### src/rtl/hazard_ctrl_if.sv
// hazard_ctrl_if: datapath <-> hazard controller bundle.
// master = datapath (drives decode operand info and M/W taps, receives forward selects,
// stall/flush controls, FSM state and event counters); slave = hazard_ctrl_unit.
interface hazard_ctrl_if #(
  parameter int RA_W = 3,
  parameter int CNT_W = 16
);
  logic [RA_W-1:0] src1_d;
  logic src1_used_d;
  logic [RA_W-1:0] src2_d;
  logic src2_used_d;
  logic [RA_W-1:0] dst_d;
  logic wr_d;
  logic load_d;
  logic jump_d;
  logic branch_taken_e;
  logic [RA_W-1:0] wb2;
  logic wr_m;
  logic [RA_W-1:0] wb3;
  logic wr_w;
  logic [1:0] forward_a;
  logic [1:0] forward_b;
  logic stall;
  logic flush_d;
  logic flush_e;
  logic [1:0] pipe_state;
  logic [CNT_W-1:0] stall_count;
  logic [CNT_W-1:0] flush_count;
  modport master (
    output src1_d, src1_used_d, src2_d, src2_used_d, dst_d, wr_d, load_d, jump_d,
           branch_taken_e, wb2, wr_m, wb3, wr_w,
    input  forward_a, forward_b, stall, flush_d, flush_e, pipe_state, stall_count, flush_count
  );
  modport slave (
    input  src1_d, src1_used_d, src2_d, src2_used_d, dst_d, wr_d, load_d, jump_d,
           branch_taken_e, wb2, wr_m, wb3, wr_w,
    output forward_a, forward_b, stall, flush_d, flush_e, pipe_state, stall_count, flush_count
  );
endinterface

### src/rtl/hazard_ctrl_unit.sv
// hazard_ctrl_unit: RAW stall, forwarding and branch/jump squash control for a 5-stage pipe.
// Ports: clk, rst (sync, active-high), hc (hazard_ctrl_if.slave): D-stage operands,
// M/W destination taps in; forward_a/b, stall, flush_d/e, pipe_state, saturating counters out.
module hazard_ctrl_unit #(
  parameter int RA_W = 3,
  parameter int CNT_W = 16,
  parameter bit R0_ZERO = 1'b1
) (
  input logic clk,
  input logic rst,
  hazard_ctrl_if.slave hc
);
  localparam logic [1:0] RUN = 2'b00;
  localparam logic [1:0] STALL = 2'b01;
  localparam logic [1:0] FLUSH = 2'b10;
  logic [RA_W-1:0] e_dst;
  logic e_wr, e_load, m_load;
  logic [1:0] state;
  logic [CNT_W-1:0] stall_cnt, flush_cnt;
  logic haz1, haz2, stall, jump_sq, flush_ev;
  function automatic logic match(input logic [RA_W-1:0] s, input logic u,
                                 input logic [RA_W-1:0] r, input logic w);
    return u & w & (s == r) & !(R0_ZERO && s == '0);
  endfunction
  // Load data is only usable from W, so an M-stage load never forwards from M.
  function automatic logic [1:0] fwd(input logic [RA_W-1:0] s, input logic u);
    return (match(s, u, hc.wb2, hc.wr_m) & !m_load) ? 2'b01 :
           match(s, u, hc.wb3, hc.wr_w) ? 2'b10 : 2'b00;
  endfunction
  // E producer always costs a cycle; a load still in M costs its second cycle.
  assign haz1 = match(hc.src1_d, hc.src1_used_d, e_dst, e_wr) |
                match(hc.src1_d, hc.src1_used_d, hc.wb2, hc.wr_m & m_load);
  assign haz2 = match(hc.src2_d, hc.src2_used_d, e_dst, e_wr) |
                match(hc.src2_d, hc.src2_used_d, hc.wb2, hc.wr_m & m_load);
  assign stall = (haz1 | haz2) & !hc.branch_taken_e;
  assign jump_sq = hc.jump_d & !stall;
  assign flush_ev = hc.branch_taken_e | jump_sq;
  assign hc.stall = stall;
  assign hc.flush_e = stall | hc.branch_taken_e;
  assign hc.flush_d = flush_ev;
  assign hc.forward_a = fwd(hc.src1_d, hc.src1_used_d);
  assign hc.forward_b = fwd(hc.src2_d, hc.src2_used_d);
  assign hc.pipe_state = state;
  assign hc.stall_count = stall_cnt;
  assign hc.flush_count = flush_cnt;
  always_ff @(posedge clk) begin
    if (rst) begin
      e_dst <= '0;
      e_wr <= 1'b0;
      e_load <= 1'b0;
      m_load <= 1'b0;
      state <= RUN;
      stall_cnt <= '0;
      flush_cnt <= '0;
    end else begin
      e_dst <= hc.flush_e ? '0 : hc.dst_d;
      e_wr <= hc.flush_e ? 1'b0 : hc.wr_d;
      e_load <= hc.flush_e ? 1'b0 : hc.load_d;
      m_load <= e_load;
      state <= flush_ev ? FLUSH : stall ? STALL : RUN;
      stall_cnt <= (stall && stall_cnt != '1) ? stall_cnt + CNT_W'(1) : stall_cnt;
      flush_cnt <= (flush_ev && flush_cnt != '1) ? flush_cnt + CNT_W'(1) : flush_cnt;
    end
  end
endmodule
### src/flat_wrapper.sv
// flat-port wrapper written by rule: the top's interface ports become plain ports
module hazard_ctrl_unit_flat 
#(
  parameter int RA_W = 3,
  parameter int CNT_W = 16,
  parameter bit R0_ZERO = 1'b1
)
  (clk, rst, hc_src1_d, hc_src1_used_d, hc_src2_d, hc_src2_used_d, hc_dst_d, hc_wr_d, hc_load_d, hc_jump_d, hc_branch_taken_e, hc_wb2, hc_wr_m, hc_wb3, hc_wr_w, hc_forward_a, hc_forward_b, hc_stall, hc_flush_d, hc_flush_e, hc_pipe_state, hc_stall_count, hc_flush_count);
  hazard_ctrl_if #(.RA_W(RA_W), .CNT_W(CNT_W)) hc_i ();
  input logic clk;
  input logic rst;
  input wire logic [$bits(hc_i.src1_d)-1:0] hc_src1_d;
  input wire logic [$bits(hc_i.src1_used_d)-1:0] hc_src1_used_d;
  input wire logic [$bits(hc_i.src2_d)-1:0] hc_src2_d;
  input wire logic [$bits(hc_i.src2_used_d)-1:0] hc_src2_used_d;
  input wire logic [$bits(hc_i.dst_d)-1:0] hc_dst_d;
  input wire logic [$bits(hc_i.wr_d)-1:0] hc_wr_d;
  input wire logic [$bits(hc_i.load_d)-1:0] hc_load_d;
  input wire logic [$bits(hc_i.jump_d)-1:0] hc_jump_d;
  input wire logic [$bits(hc_i.branch_taken_e)-1:0] hc_branch_taken_e;
  input wire logic [$bits(hc_i.wb2)-1:0] hc_wb2;
  input wire logic [$bits(hc_i.wr_m)-1:0] hc_wr_m;
  input wire logic [$bits(hc_i.wb3)-1:0] hc_wb3;
  input wire logic [$bits(hc_i.wr_w)-1:0] hc_wr_w;
  output wire logic [$bits(hc_i.forward_a)-1:0] hc_forward_a;
  output wire logic [$bits(hc_i.forward_b)-1:0] hc_forward_b;
  output wire logic [$bits(hc_i.stall)-1:0] hc_stall;
  output wire logic [$bits(hc_i.flush_d)-1:0] hc_flush_d;
  output wire logic [$bits(hc_i.flush_e)-1:0] hc_flush_e;
  output wire logic [$bits(hc_i.pipe_state)-1:0] hc_pipe_state;
  output wire logic [$bits(hc_i.stall_count)-1:0] hc_stall_count;
  output wire logic [$bits(hc_i.flush_count)-1:0] hc_flush_count;
  assign hc_i.src1_d = hc_src1_d;
  assign hc_i.src1_used_d = hc_src1_used_d;
  assign hc_i.src2_d = hc_src2_d;
  assign hc_i.src2_used_d = hc_src2_used_d;
  assign hc_i.dst_d = hc_dst_d;
  assign hc_i.wr_d = hc_wr_d;
  assign hc_i.load_d = hc_load_d;
  assign hc_i.jump_d = hc_jump_d;
  assign hc_i.branch_taken_e = hc_branch_taken_e;
  assign hc_i.wb2 = hc_wb2;
  assign hc_i.wr_m = hc_wr_m;
  assign hc_i.wb3 = hc_wb3;
  assign hc_i.wr_w = hc_wr_w;
  assign hc_forward_a = hc_i.forward_a;
  assign hc_forward_b = hc_i.forward_b;
  assign hc_stall = hc_i.stall;
  assign hc_flush_d = hc_i.flush_d;
  assign hc_flush_e = hc_i.flush_e;
  assign hc_pipe_state = hc_i.pipe_state;
  assign hc_stall_count = hc_i.stall_count;
  assign hc_flush_count = hc_i.flush_count;
  hazard_ctrl_unit #(.RA_W(RA_W), .CNT_W(CNT_W), .R0_ZERO(R0_ZERO)) u_core (.clk(clk), .rst(rst), .hc(hc_i));
endmodule
### config.mk
export PLATFORM = asap7
export DESIGN_NAME = hazard_ctrl_unit_flat
export DESIGN_NICKNAME = d
export VERILOG_FILES = /design/src/rtl/hazard_ctrl_if.sv /design/src/rtl/hazard_ctrl_unit.sv /design/src/flat_wrapper.sv
export SDC_FILE = /design/constraint.sdc
export NUM_CORES = 1
export LEC_CHECK = 0
export ABC_AREA = 1
export BUFFER_PORTS_ARGS = -buffer_cell BUFx3_ASAP7_75t_R
export CAP_MARGIN = 20
export CORE_MARGIN = 1
export CORE_UTILIZATION = 30
export CORNER = TC
export CTS_BUF_LIST = BUFx4_ASAP7_75t_R BUFx8_ASAP7_75t_R
export DETAILED_ROUTE_END_ITERATION = 16
export PLACE_DENSITY = 0.58
export SYNTH_ARGS = -nofsm -noshare
export SYNTH_HDL_FRONTEND = slang
export SYNTH_SLANG_ARGS = --single-unit
export TNS_END_PERCENT = 20
### constraint.sdc
# times in ps, capacitances in fF
create_clock -name clk -period 570 [get_ports clk]
set_input_delay 171 -clock clk [delete_from_list [all_inputs] [get_ports clk]]
set_output_delay 171 -clock clk [all_outputs]
set_load 2 [all_outputs]
==> impl_metrics.json, run 1 <==
{
  "max_freq_ghz": 1.90,
  "cp-startpoint": "hc_src2_d[2]",
  "cts_tree": "built",
  "portBuffers": 65,
  "postRouteWirelength_um": 800,
  "preCtsSetupSlack_ps": 44.1,
  "ys_seq_area_share_pct": 27.8,
  "crit_path_top_delay_cell": "XOR2x2",
  "dieArea_sq_um": 191,
  "die_w_um": 13.8,
  "p_switching_mw": 0.0447,
  "io_pins": 66,
  "critPathKind": "input port to output pin",
  "synth_area_per_cell_sq_um": 0.128,
  "placed_area_sq_um": 49.0,
  "hold_path_depth": 1,
  "crit_buf_inv": 4,
  "slew_violations": 0,
  "drt_iter0_markers": 33,
  "drive_gt1_share_pct": 38.5,
  "cap_violations": 0,
  "cp.depth": 10,
  "root_buffer": "BUFx4",
  "route.detailed.drc": 0,
  "required_ps": 399,
  "htree_levels": 2,
  "wl_m3_um": 370,
  "rr_worst_depth": 11,
  "overflow": 0,
  "worst_pin_slew_ps": 154,
  "setup_tns_ps": 0,
  "final_antenna_net_count": 0,
  "dr.pass1.iters": 3,
  "seqPwrFrac_pct": 51.9,
  "cp-endpoint": "hc_flush_d",
  "final_cell_area_sq_um": 49.8,
  "grt_max_degree": 35,
  "die_h_um": 13.8,
  "vias": 2749,
  "insertion_delay_ps": 57,
  "synth_seq_cells": 40,
  "clk_pin_slew_ps": 25,
  "cp-end-kind": "output pin",
  "layoutNonFillerInstCount": 481,
  "cts_resized": 0,
  "synth_cell_types": 29,
  "status": "finished, final reports clean",
  "cp-start-kind": "input port",
  "holdBufCountCts": 0,
  "final_core_util_pct": 36.5,
  "start_util_pct": 30.7,
  "powerDensity_nw_per_um2": 3300,
  "vdd_drop_max_v": 0.00102,
  "critical_path.top_delay_family": "buffers and inverters",
  "period_share_pct": 92.2,
  "syn-cell-area_sq_um": 42.0,
  "max_stage_delay_ps": 35,
  "cts_buffer_depth": 2,
  "p_leak_nw": 46.5,
  "rsz0062_at_grt": "false",
  "relSlewSlack_pct": 51.8,
  "place.gp.congestion": 0.539,
  "track_usage_pct": 5.26,
  "grt_pass1_wl_mm": 1.31,
  "antenna_cells": 0,
  "p_int_mw": 0.120,
  "wl_per_cell_um": 1.66,
  "skew_ps": 3.49,
  "nets": 419,
  "clkPwrFrac_pct": 31.2,
  "clkSinkCount": 40,
  "dpl.hpwl_um": 613,
  "crit_fanout": 4,
  "critical_path.cell_chain": "BUFx3, XOR2x2, NAND2x1, NOR2x1, INVx1, AOI21x1, INVx1, NAND2x1, OAI21x1, BUFx3",
  "syn-num-nets": 353,
  "final_cell_mix": "BUFx3 (69), NAND2x1 (45), INVx1 (44)",
  "cts_setup_buffers": 0,
  "ys_warn_count": 1,
  "wl_m2_um": 346,
  "finalWorstSetupSlack_ps": 44.5,
  "r2r_slack_ps": 180,
  "worst_hold_path_type": "flop to flop",
  "layout.cells.most_common": "BUFx3",
  "fin_crit_ps": 525,
  "cp.arrival_ps": 354,
  "combPwrFrac_pct": 16.9,
  "m4_length_um": 51,
  "grt_pass1_vias": 2737,
  "placed_cells_incl_taps": 473,
  "cts_buffers": 5,
  "r2r-start": "u_core.hc.stall_count[0]",
  "viasPerCell": 5.72,
  "coreArea_sq_um": 137,
  "hold_violations": 0,
  "swShare_pct": 27.2,
  "rows": 43,
  "setup_violations": 0,
  "area_growth_pct": 18.6,
  "r2r_end": "u_core.hc.stall_count[6]",
  "syn_inst": 328
}
worst min path at each step:
stage	start	end	slack [ps]
4_1_cts	u_core.e_load	u_core.m_load	46
2_1_floorplan	u_core.e_load	u_core.m_load	49
6_report	u_core.e_load	u_core.m_load	46
5_1_grt	u_core.e_load	u_core.m_load	50
3_3_place_gp	u_core.e_load	u_core.m_load	49
3_5_place_dp	u_core.e_load	u_core.m_load	49
cell usage after synthesis:
cell / number / area, sq um
AND4x1: 3 / 0.306
NAND3x1: 3 / 0.481
BUFx3: 2 / 0.175
NAND2x1: 45 / 3.94
BUFx2: 3 / 0.219
OR3x1: 3 / 0.262
INVx1: 44 / 1.92
NOR2x2: 8 / 1.17
NAND2x2: 2 / 0.292
DFFHQNx1: 40 / 11.7
INVx2: 7 / 0.408
OAI22x1: 1 / 0.146
XNOR2x2: 4 / 0.642
OA211x2: 1 / 0.117
BUFx12f: 2 / 0.525
OA21x2: 2 / 0.204
BUFx6f: 2 / 0.292
NOR3x2: 2 / 0.583
BUFx16f: 1 / 0.321
OR5x1: 2 / 0.233
NAND3x2: 1 / 0.292
AOI21x1: 34 / 3.97
OAI21x1: 35 / 4.08
NOR2x1: 28 / 2.45
XOR2x2: 37 / 5.93
AND2x2: 10 / 0.875
AND3x1: 4 / 0.350
OR2x2: 1 / 0.0875
AO21x1: 1 / 0.0875
state kept, by name, summed over array words and instances (netlist names):
signal                 count
u_core.e_dst               3
u_core.e_load              1
u_core.e_wr                1
u_core.hc.flush_count     16
u_core.hc.pipe_state       2
u_core.hc.stall_count     16
u_core.m_load              1
layout make-up:
cell class	count	area [sq um]
tap	86	2.51
multi-input combinational	227	26.5
clock inverter	2	0.117
timing repair buffer	69	6.04
inverter	51	2.33
clock buffer	6	0.685
sequential	40	11.7
fill	694	86.8
routing by layer:
metal | vias up | GRT usage, % | part of all wire, %
M6 | 0 | 0 | 0
M7 | - | 0 | 0
M1 | 1152 | - | -
M5 | 0 | 1.96 | 3.8
M3 | 105 | 10.1 | 46
M4 | 31 | 1.40 | 6.4
M2 | 1461 | 12.2 | 43
stage by stage:
stage          hold WS, ps  power (mW)
2_1_floorplan         48.9       0.109
3_3_place_gp          49.2       0.117
3_5_place_dp          49.3       0.117
4_1_cts               46.2       0.167
5_1_grt               49.5       0.171
6_report              45.8       0.165
power by group through the flow:
| stage | Sequential (mW) | Combinational [mW] | Clock (mW) |
|---|---|---|---|
| after global placement | 0.0890 | 0.0279 | 0 |
| final | 0.0854 | 0.0278 | 0.0514 |
| after CTS | 0.0855 | 0.0282 | 0.0534 |
| after floorplan | 0.0889 | 0.0201 | 0 |
| after detailed placement | 0.0890 | 0.0281 | 0 |
| after global routing | 0.0855 | 0.0293 | 0.0559 |
cell families (layout without fill, tap and decap cells):
family          Yosys count  after routing  share of synthesized area (%)
simple gates            112            112                           26.9
buf+inv                  61            128                           9.20
flops                    40             40                           27.8
compound gates           74             74                           20.5
xor+xnor                 41             41                           15.6
Power figures use the tool's default switching activity.
==> run 2, diff against run 1 <==
--- a/config.mk
+++ b/config.mk
@@ -9,11 +9,11 @@
 export BUFFER_PORTS_ARGS = -buffer_cell BUFx3_ASAP7_75t_R
 export CAP_MARGIN = 20
 export CORE_MARGIN = 1
-export CORE_UTILIZATION = 30
+export CORE_UTILIZATION = 58
 export CORNER = TC
 export CTS_BUF_LIST = BUFx4_ASAP7_75t_R BUFx8_ASAP7_75t_R
 export DETAILED_ROUTE_END_ITERATION = 16
-export PLACE_DENSITY = 0.58
+export PLACE_DENSITY = 0.92
 export SYNTH_ARGS = -nofsm -noshare
 export SYNTH_HDL_FRONTEND = slang
 export SYNTH_SLANG_ARGS = --single-unit
==> impl_metrics.json, run 2 (synthesis gave the netlist of run 1 again) <==
{
  "skew_ps": 4.25,
  "rows": 31,
  "track_usage_pct": 8.06,
  "placed_area_sq_um": 48.2,
  "hold_path_depth": 1,
  "timing.hold.ws_ps": 50.9,
  "relSlewSlack_pct": 51.3,
  "wl_per_cell_um": 1.52,
  "critical_path.cell_chain": "BUFx3, XOR2x2, NAND2x1, NOR2x1, INVx1, AOI21x1, INVx1, NAND2x1, OAI21x1, BUFx3",
  "p_leak_nw": 46.2,
  "dr.pass1.iters": 4,
  "place.gp.congestion": 0.565,
  "dpl.hpwl_um": 544,
  "r2r_slack_ps": 199,
  "clkSinkCount": 40,
  "final_antenna_net_count": 0,
  "cp-startpoint": "hc_src2_d[2]",
  "holdPathEnd": "u_core.m_load",
  "min_from": "u_core.e_load",
  "cts_buffers": 5,
  "vias": 2769,
  "antenna_cells": 0,
  "cts_setup_buffers": 0,
  "crit_fanout": 4,
  "slew_violations": 0,
  "critPathKind": "input port to output pin",
  "layoutNonFillerInstCount": 455,
  "p_total_mw": 0.163,
  "nets": 417,
  "htree_levels": 2,
  "r2r-start": "u_core.hc.flush_count[0]",
  "cts_resized": 0,
  "r2r_end": "u_core.hc.flush_count[7]",
  "portBuffers": 65,
  "cp-end-kind": "output pin",
  "start_util_pct": 59.2,
  "area_growth_pct": 16.5,
  "dieArea_sq_um": 110,
  "die_h_um": 10.5,
  "root_buffer": "BUFx4",
  "status": "finished, final reports clean",
  "preCtsSetupSlack_ps": 35.4,
  "die_w_um": 10.5,
  "fin_crit_ps": 535,
  "hold_violations": 0,
  "postRouteWirelength_um": 690,
  "cts_buffer_depth": 2,
  "max_stage_delay_ps": 35,
  "final_cell_mix": "BUFx3 (67), NAND2x1 (45), INVx1 (44)",
  "setup_violations": 0,
  "grt_pass1_vias": 2806,
  "cts_tree": "built",
  "io_pins": 66,
  "period_share_pct": 93.8,
  "cap_violations": 0,
  "final_cell_area_sq_um": 49.0,
  "final_core_util_pct": 69.0,
  "clk_pin_slew_ps": 22,
  "crit_path_top_delay_cell": "XOR2x2",
  "holdBufCountCts": 0,
  "max_freq_ghz": 1.87,
  "cp.arrival_ps": 364,
  "layout.cells.most_common": "BUFx3",
  "overflow": 0,
  "vdd_drop_max_v": 0.00142,
  "wl_m2_um": 263,
  "coreArea_sq_um": 71.0,
  "insertion_delay_ps": 57,
  "worst_hold_path_type": "flop to flop",
  "drt_iter0_markers": 46,
  "route.detailed.drc": 0,
  "grt_max_degree": 35,
  "powerDensity_nw_per_um2": 3330,
  "setup_tns_ps": 0,
  "required_ps": 399,
  "worst_pin_slew_ps": 156,
  "critical_path.top_delay_family": "buffers and inverters",
  "placed_cells_incl_taps": 447,
  "rsz0062_at_grt": "false",
  "grt_pass1_wl_mm": 1.17,
  "m4_length_um": 56,
  "crit_buf_inv": 4,
  "viasPerCell": 6.09,
  "wl_m3_um": 341,
  "rr_worst_depth": 8,
  "finalWorstSetupSlack_ps": 35.5,
  "drive_gt1_share_pct": 38.2,
  "cp-start-kind": "input port"
}
run 2: worst reg2reg max path, delay by kind of cell, from the launching register on:
family           cells  stage delay (ps)
AO/OA/AOI/OAI        1               15
AND/OR/NAND/NOR      7              267
flip-flops           1               74
run 2: per-layer routing:
layer	vias to the layer above	global-route usage [%]	part of all wire [%]
M1	1148	-	-
M2	1468	16.8	38
M3	118	16.6	49
M4	35	3.05	8.1
M5	0	2.56	4.1
M6	0	0	0
M7	-	0	0
run 2: worst max path at each step:
stage / end / slack [ps] / cells past startpoint
4_1_cts: hc_flush_d / 35 / 10
6_report: hc_flush_d / 35 / 10
2_1_floorplan: hc_stall / 38 / 9
5_1_grt: hc_flush_d / 27 / 10
3_3_place_gp: hc_flush_d / 37 / 10
3_5_place_dp: hc_flush_d / 35 / 10
run 2: area by class of cell:
type | instances | area [sq um]
Multi-Input combinational cell | 227 | 26.5
Fill cell | 383 | 22.0
Clock buffer | 6 | 0.685
Inverter | 51 | 2.33
Sequential cell | 40 | 11.7
Clock inverter | 2 | 0.117
Tap cell | 62 | 1.81
Timing Repair Buffer | 67 | 5.86
run 2: power by group:
part | switching, mW | internal (mW) | total (mW)
Sequential | 0.00146 | 0.0840 | 0.0855
Combinational | 0.0144 | 0.0130 | 0.0275
Clock | 0.0274 | 0.0226 | 0.0501
==> run 3, diff against run 2 <==
--- a/config.mk
+++ b/config.mk
@@ -5,15 +5,15 @@
 export SDC_FILE = /design/constraint.sdc
 export NUM_CORES = 1
 export LEC_CHECK = 0
-export ABC_AREA = 1
 export BUFFER_PORTS_ARGS = -buffer_cell BUFx3_ASAP7_75t_R
 export CAP_MARGIN = 20
 export CORE_MARGIN = 1
-export CORE_UTILIZATION = 58
+export CORE_UTILIZATION = 56
 export CORNER = TC
 export CTS_BUF_LIST = BUFx4_ASAP7_75t_R BUFx8_ASAP7_75t_R
 export DETAILED_ROUTE_END_ITERATION = 16
 export PLACE_DENSITY = 0.92
+export SLEW_MARGIN = 20
 export SYNTH_ARGS = -nofsm -noshare
 export SYNTH_HDL_FRONTEND = slang
 export SYNTH_SLANG_ARGS = --single-unit
==> constraint.sdc (replaced) <==
# times in ps, capacitances in fF
create_clock -name clk -period 601 [get_ports clk]
set_input_delay 180.3 -clock clk [delete_from_list [all_inputs] [get_ports clk]]
set_output_delay 180.3 -clock clk [all_outputs]
set_load 2 [all_outputs]
==> impl_metrics.json, run 3 <==
{
  "status": "finished, final reports clean",
  "rsz0062_at_grt": "false",
  "die_h_um": 9.75,
  "cp.arrival_ps": 377,
  "worst_hold_path_type": "flop to flop",
  "grt_max_degree": 23,
  "track_usage_pct": 8.40,
  "wl_m2_um": 224,
  "max_freq_ghz": 1.80,
  "crit_fanout": 7,
  "m4_length_um": 65,
  "synth_seq_cells": 40,
  "final_core_util_pct": 70.2,
  "dieArea_sq_um": 95.1,
  "coreArea_sq_um": 58.4,
  "synth-async-reset-ratio_pct": 0,
  "setup_violations": 0,
  "postRouteWirelength_um": 657,
  "critical_path.cell_chain": "BUFx3, XNOR2x2, AND5x1, OA21x2, OA31x2, INVx1, BUFx3",
  "ys.flop_type": "DFFHQNx1",
  "grt_pass1_wl_mm": 1.06,
  "clkSinkCount": 40,
  "crit_path_top_delay_cell": "OA31x2",
  "yosysMostFrequentCell": "INVx1",
  "cts_resized": 0,
  "synth_cell_types": 29,
  "route.detailed.drc": 0,
  "grt_use_m2_pct": 16.6,
  "powerDensity_nw_per_um2": 3620,
  "hold_violations": 0,
  "insertion_delay_ps": 56,
  "worst_pin_slew_ps": 150,
  "cp-end-kind": "output pin",
  "root_buffer": "BUFx4",
  "cp-start-kind": "input port",
  "die_w_um": 9.75,
  "cts_setup_buffers": 0,
  "clkPwrFrac_pct": 31.5,
  "p_switching_mw": 0.0354,
  "drt_iter0_markers": 44,
  "viasPerCell": 6.79,
  "vdd_drop_max_v": 0.00117,
  "layout.cells.most_common": "BUFx3",
  "overflow": 0,
  "ys_top_cells_by_area": "DFFHQNx1 (35%), XNOR2x2 (6.2%), INVx1 (6.1%)",
  "vias": 2654,
  "dr.pass1.iters": 4,
  "seqCellArea_sq_um": 11.7,
  "cts_buffers": 5,
  "place.gp.congestion": 0.537,
  "grt_use_m3_pct": 17.6,
  "cp_common_cell": "BUFx3",
  "nets": 359,
  "grtUsagem4_pct": 3.25,
  "wl_m3_um": 332,
  "syn-cell-area_sq_um": 33.7,
  "antenna_cells": 0,
  "holdBufCountCts": 0,
  "grt_pass1_vias": 2480,
  "syn-num-nets": 295,
  "critPathKind": "input port to output pin",
  "syn_inst": 270,
  "wl_per_cell_um": 1.68,
  "required_ps": 421,
  "start_util_pct": 57.6,
  "period_share_pct": 92.6,
  "io_pins": 66,
  "yosys.area.top_type_share_pct": 34.7,
  "htree_levels": 2,
  "rr_worst_depth": 6,
  "multiInputGateArea_sq_um": 18.9,
  "dpl.hpwl_um": 521,
  "synthTopCellsByCount": "INVx1 (47), DFFHQNx1 (40), AND3x1 (15), OR3x1 (15), AO21x1 (14)",
  "ys_seq_area_share_pct": 34.7,
  "combPwrFrac_pct": 14.2,
  "area_growth_pct": 21.7,
  "final_antenna_net_count": 0,
  "seqPwrFrac_pct": 54.3,
  "fin_crit_ps": 557,
  "cap_violations": 0,
  "p_int_mw": 0.113,
  "drive_gt1_share_pct": 40.0,
  "fill_cells": 319,
  "final_cell_mix": "BUFx3 (67), INVx1 (47), DFFHQNx1 (40)",
  "skew_ps": 4.30,
  "busiest_layer": "M3",
  "cts_tree": "built",
  "relSlewSlack_pct": 53.2,
  "synth_area_per_cell_sq_um": 0.125,
  "cts_buffer_depth": 2,
  "yosys.area.top_type": "DFFHQNx1",
  "clk_pin_slew_ps": 23,
  "swShare_pct": 23.9,
  "hold_path_depth": 1,
  "ys_warn_count": 1,
  "max_stage_delay_ps": 41,
  "portBuffers": 65,
  "rows": 28,
  "slew_violations": 0,
  "p_leak_nw": 39.8,
  "setup_tns_ps": 0
}
[run 3: cell count changes in the layout (fill, tap and decap cells not counted), sizes merged, moves of 16 or more]
cell | before | now
NAND2 | 47 | 10
AOI21 | 34 | 5
XOR2 | 37 | 6
AND3 | 4 | 20
OAI21 | 35 | 9
NOR2 | 36 | 13
[run 3: area by class of cell]
type	instances	area share (%)
Clock buffer	6	1.67
Inverter	47	5.02
Clock inverter	2	0.285
Timing Repair Buffer	67	14.3
Multi-Input combinational cell	173	46.2
Sequential cell	40	28.5
Tap cell	56	3.99
[run 3: worst paths after layout]
check                                    to  slack [ps]                startpoint
setup / recovery                 hc_flush_d          44              hc_src1_d[1]
hold / removal                u_core.m_load          49             u_core.e_load
setup reg to reg  u_core.hc.stall_count[10]         252  u_core.hc.stall_count[1]
hold reg to reg               u_core.m_load          49             u_core.e_load
[run 3: power by group through the flow]
| stage | clock (mW) | sequential (mW) | combinational (mW) |
|---|---|---|---|
| after floorplan | 0 | 0.0836 | 0.0138 |
| final | 0.0467 | 0.0804 | 0.0210 |
| after global placement | 0 | 0.0837 | 0.0206 |
| after global routing | 0.0491 | 0.0804 | 0.0218 |
| after detailed placement | 0 | 0.0837 | 0.0210 |
| after CTS | 0.0467 | 0.0804 | 0.0210 |
[run 3: cell families (layout without fill, tap and decap cells)]
logic type	after synthesis	in the layout	synth area share, %
and+or+nand+nor	99	99	27.7
buffers and inverters	57	122	9.06
AOI/OAI and AO/OA	55	55	19.5
DFF	40	40	34.7
xor gates and xnor gates	19	19	9.06
[run 3: stage by stage]
| step | instances | area (sq um) | setup slack (ps) | power, mW | hold WS [ps] |
|---|---|---|---|---|---|
| after floorplan | 270 | 33.7 | 74.8 | 0.0974 | 48.9 |
| after global placement | 383 | 40.2 | 46.1 | 0.104 | 49.3 |
| after detailed placement | 383 | 40.2 | 43.9 | 0.105 | 49.3 |
| after CTS | 391 | 41.0 | 44.2 | 0.148 | 49.4 |
| after global routing | 391 | 41.0 | 37.6 | 0.151 | 49.9 |
| final | 391 | 41.0 | 44.2 | 0.148 | 49.3 |
[run 3: critical path: cells and delay by family]
kind,cells,cell delay (ps)
xor gates and xnor gates,1,31
buffers and inverters,3,50
AOI/OAI and AO/OA,2,72
and+or+nand+nor,1,41
[run 3: routing by layer]
layer  up-vias  share of wire, %
M7           -                 0
M2        1372                34
M4          46               9.9
M1        1052                 -
M3         184                51
M5           0               5.3
M6           0                 0
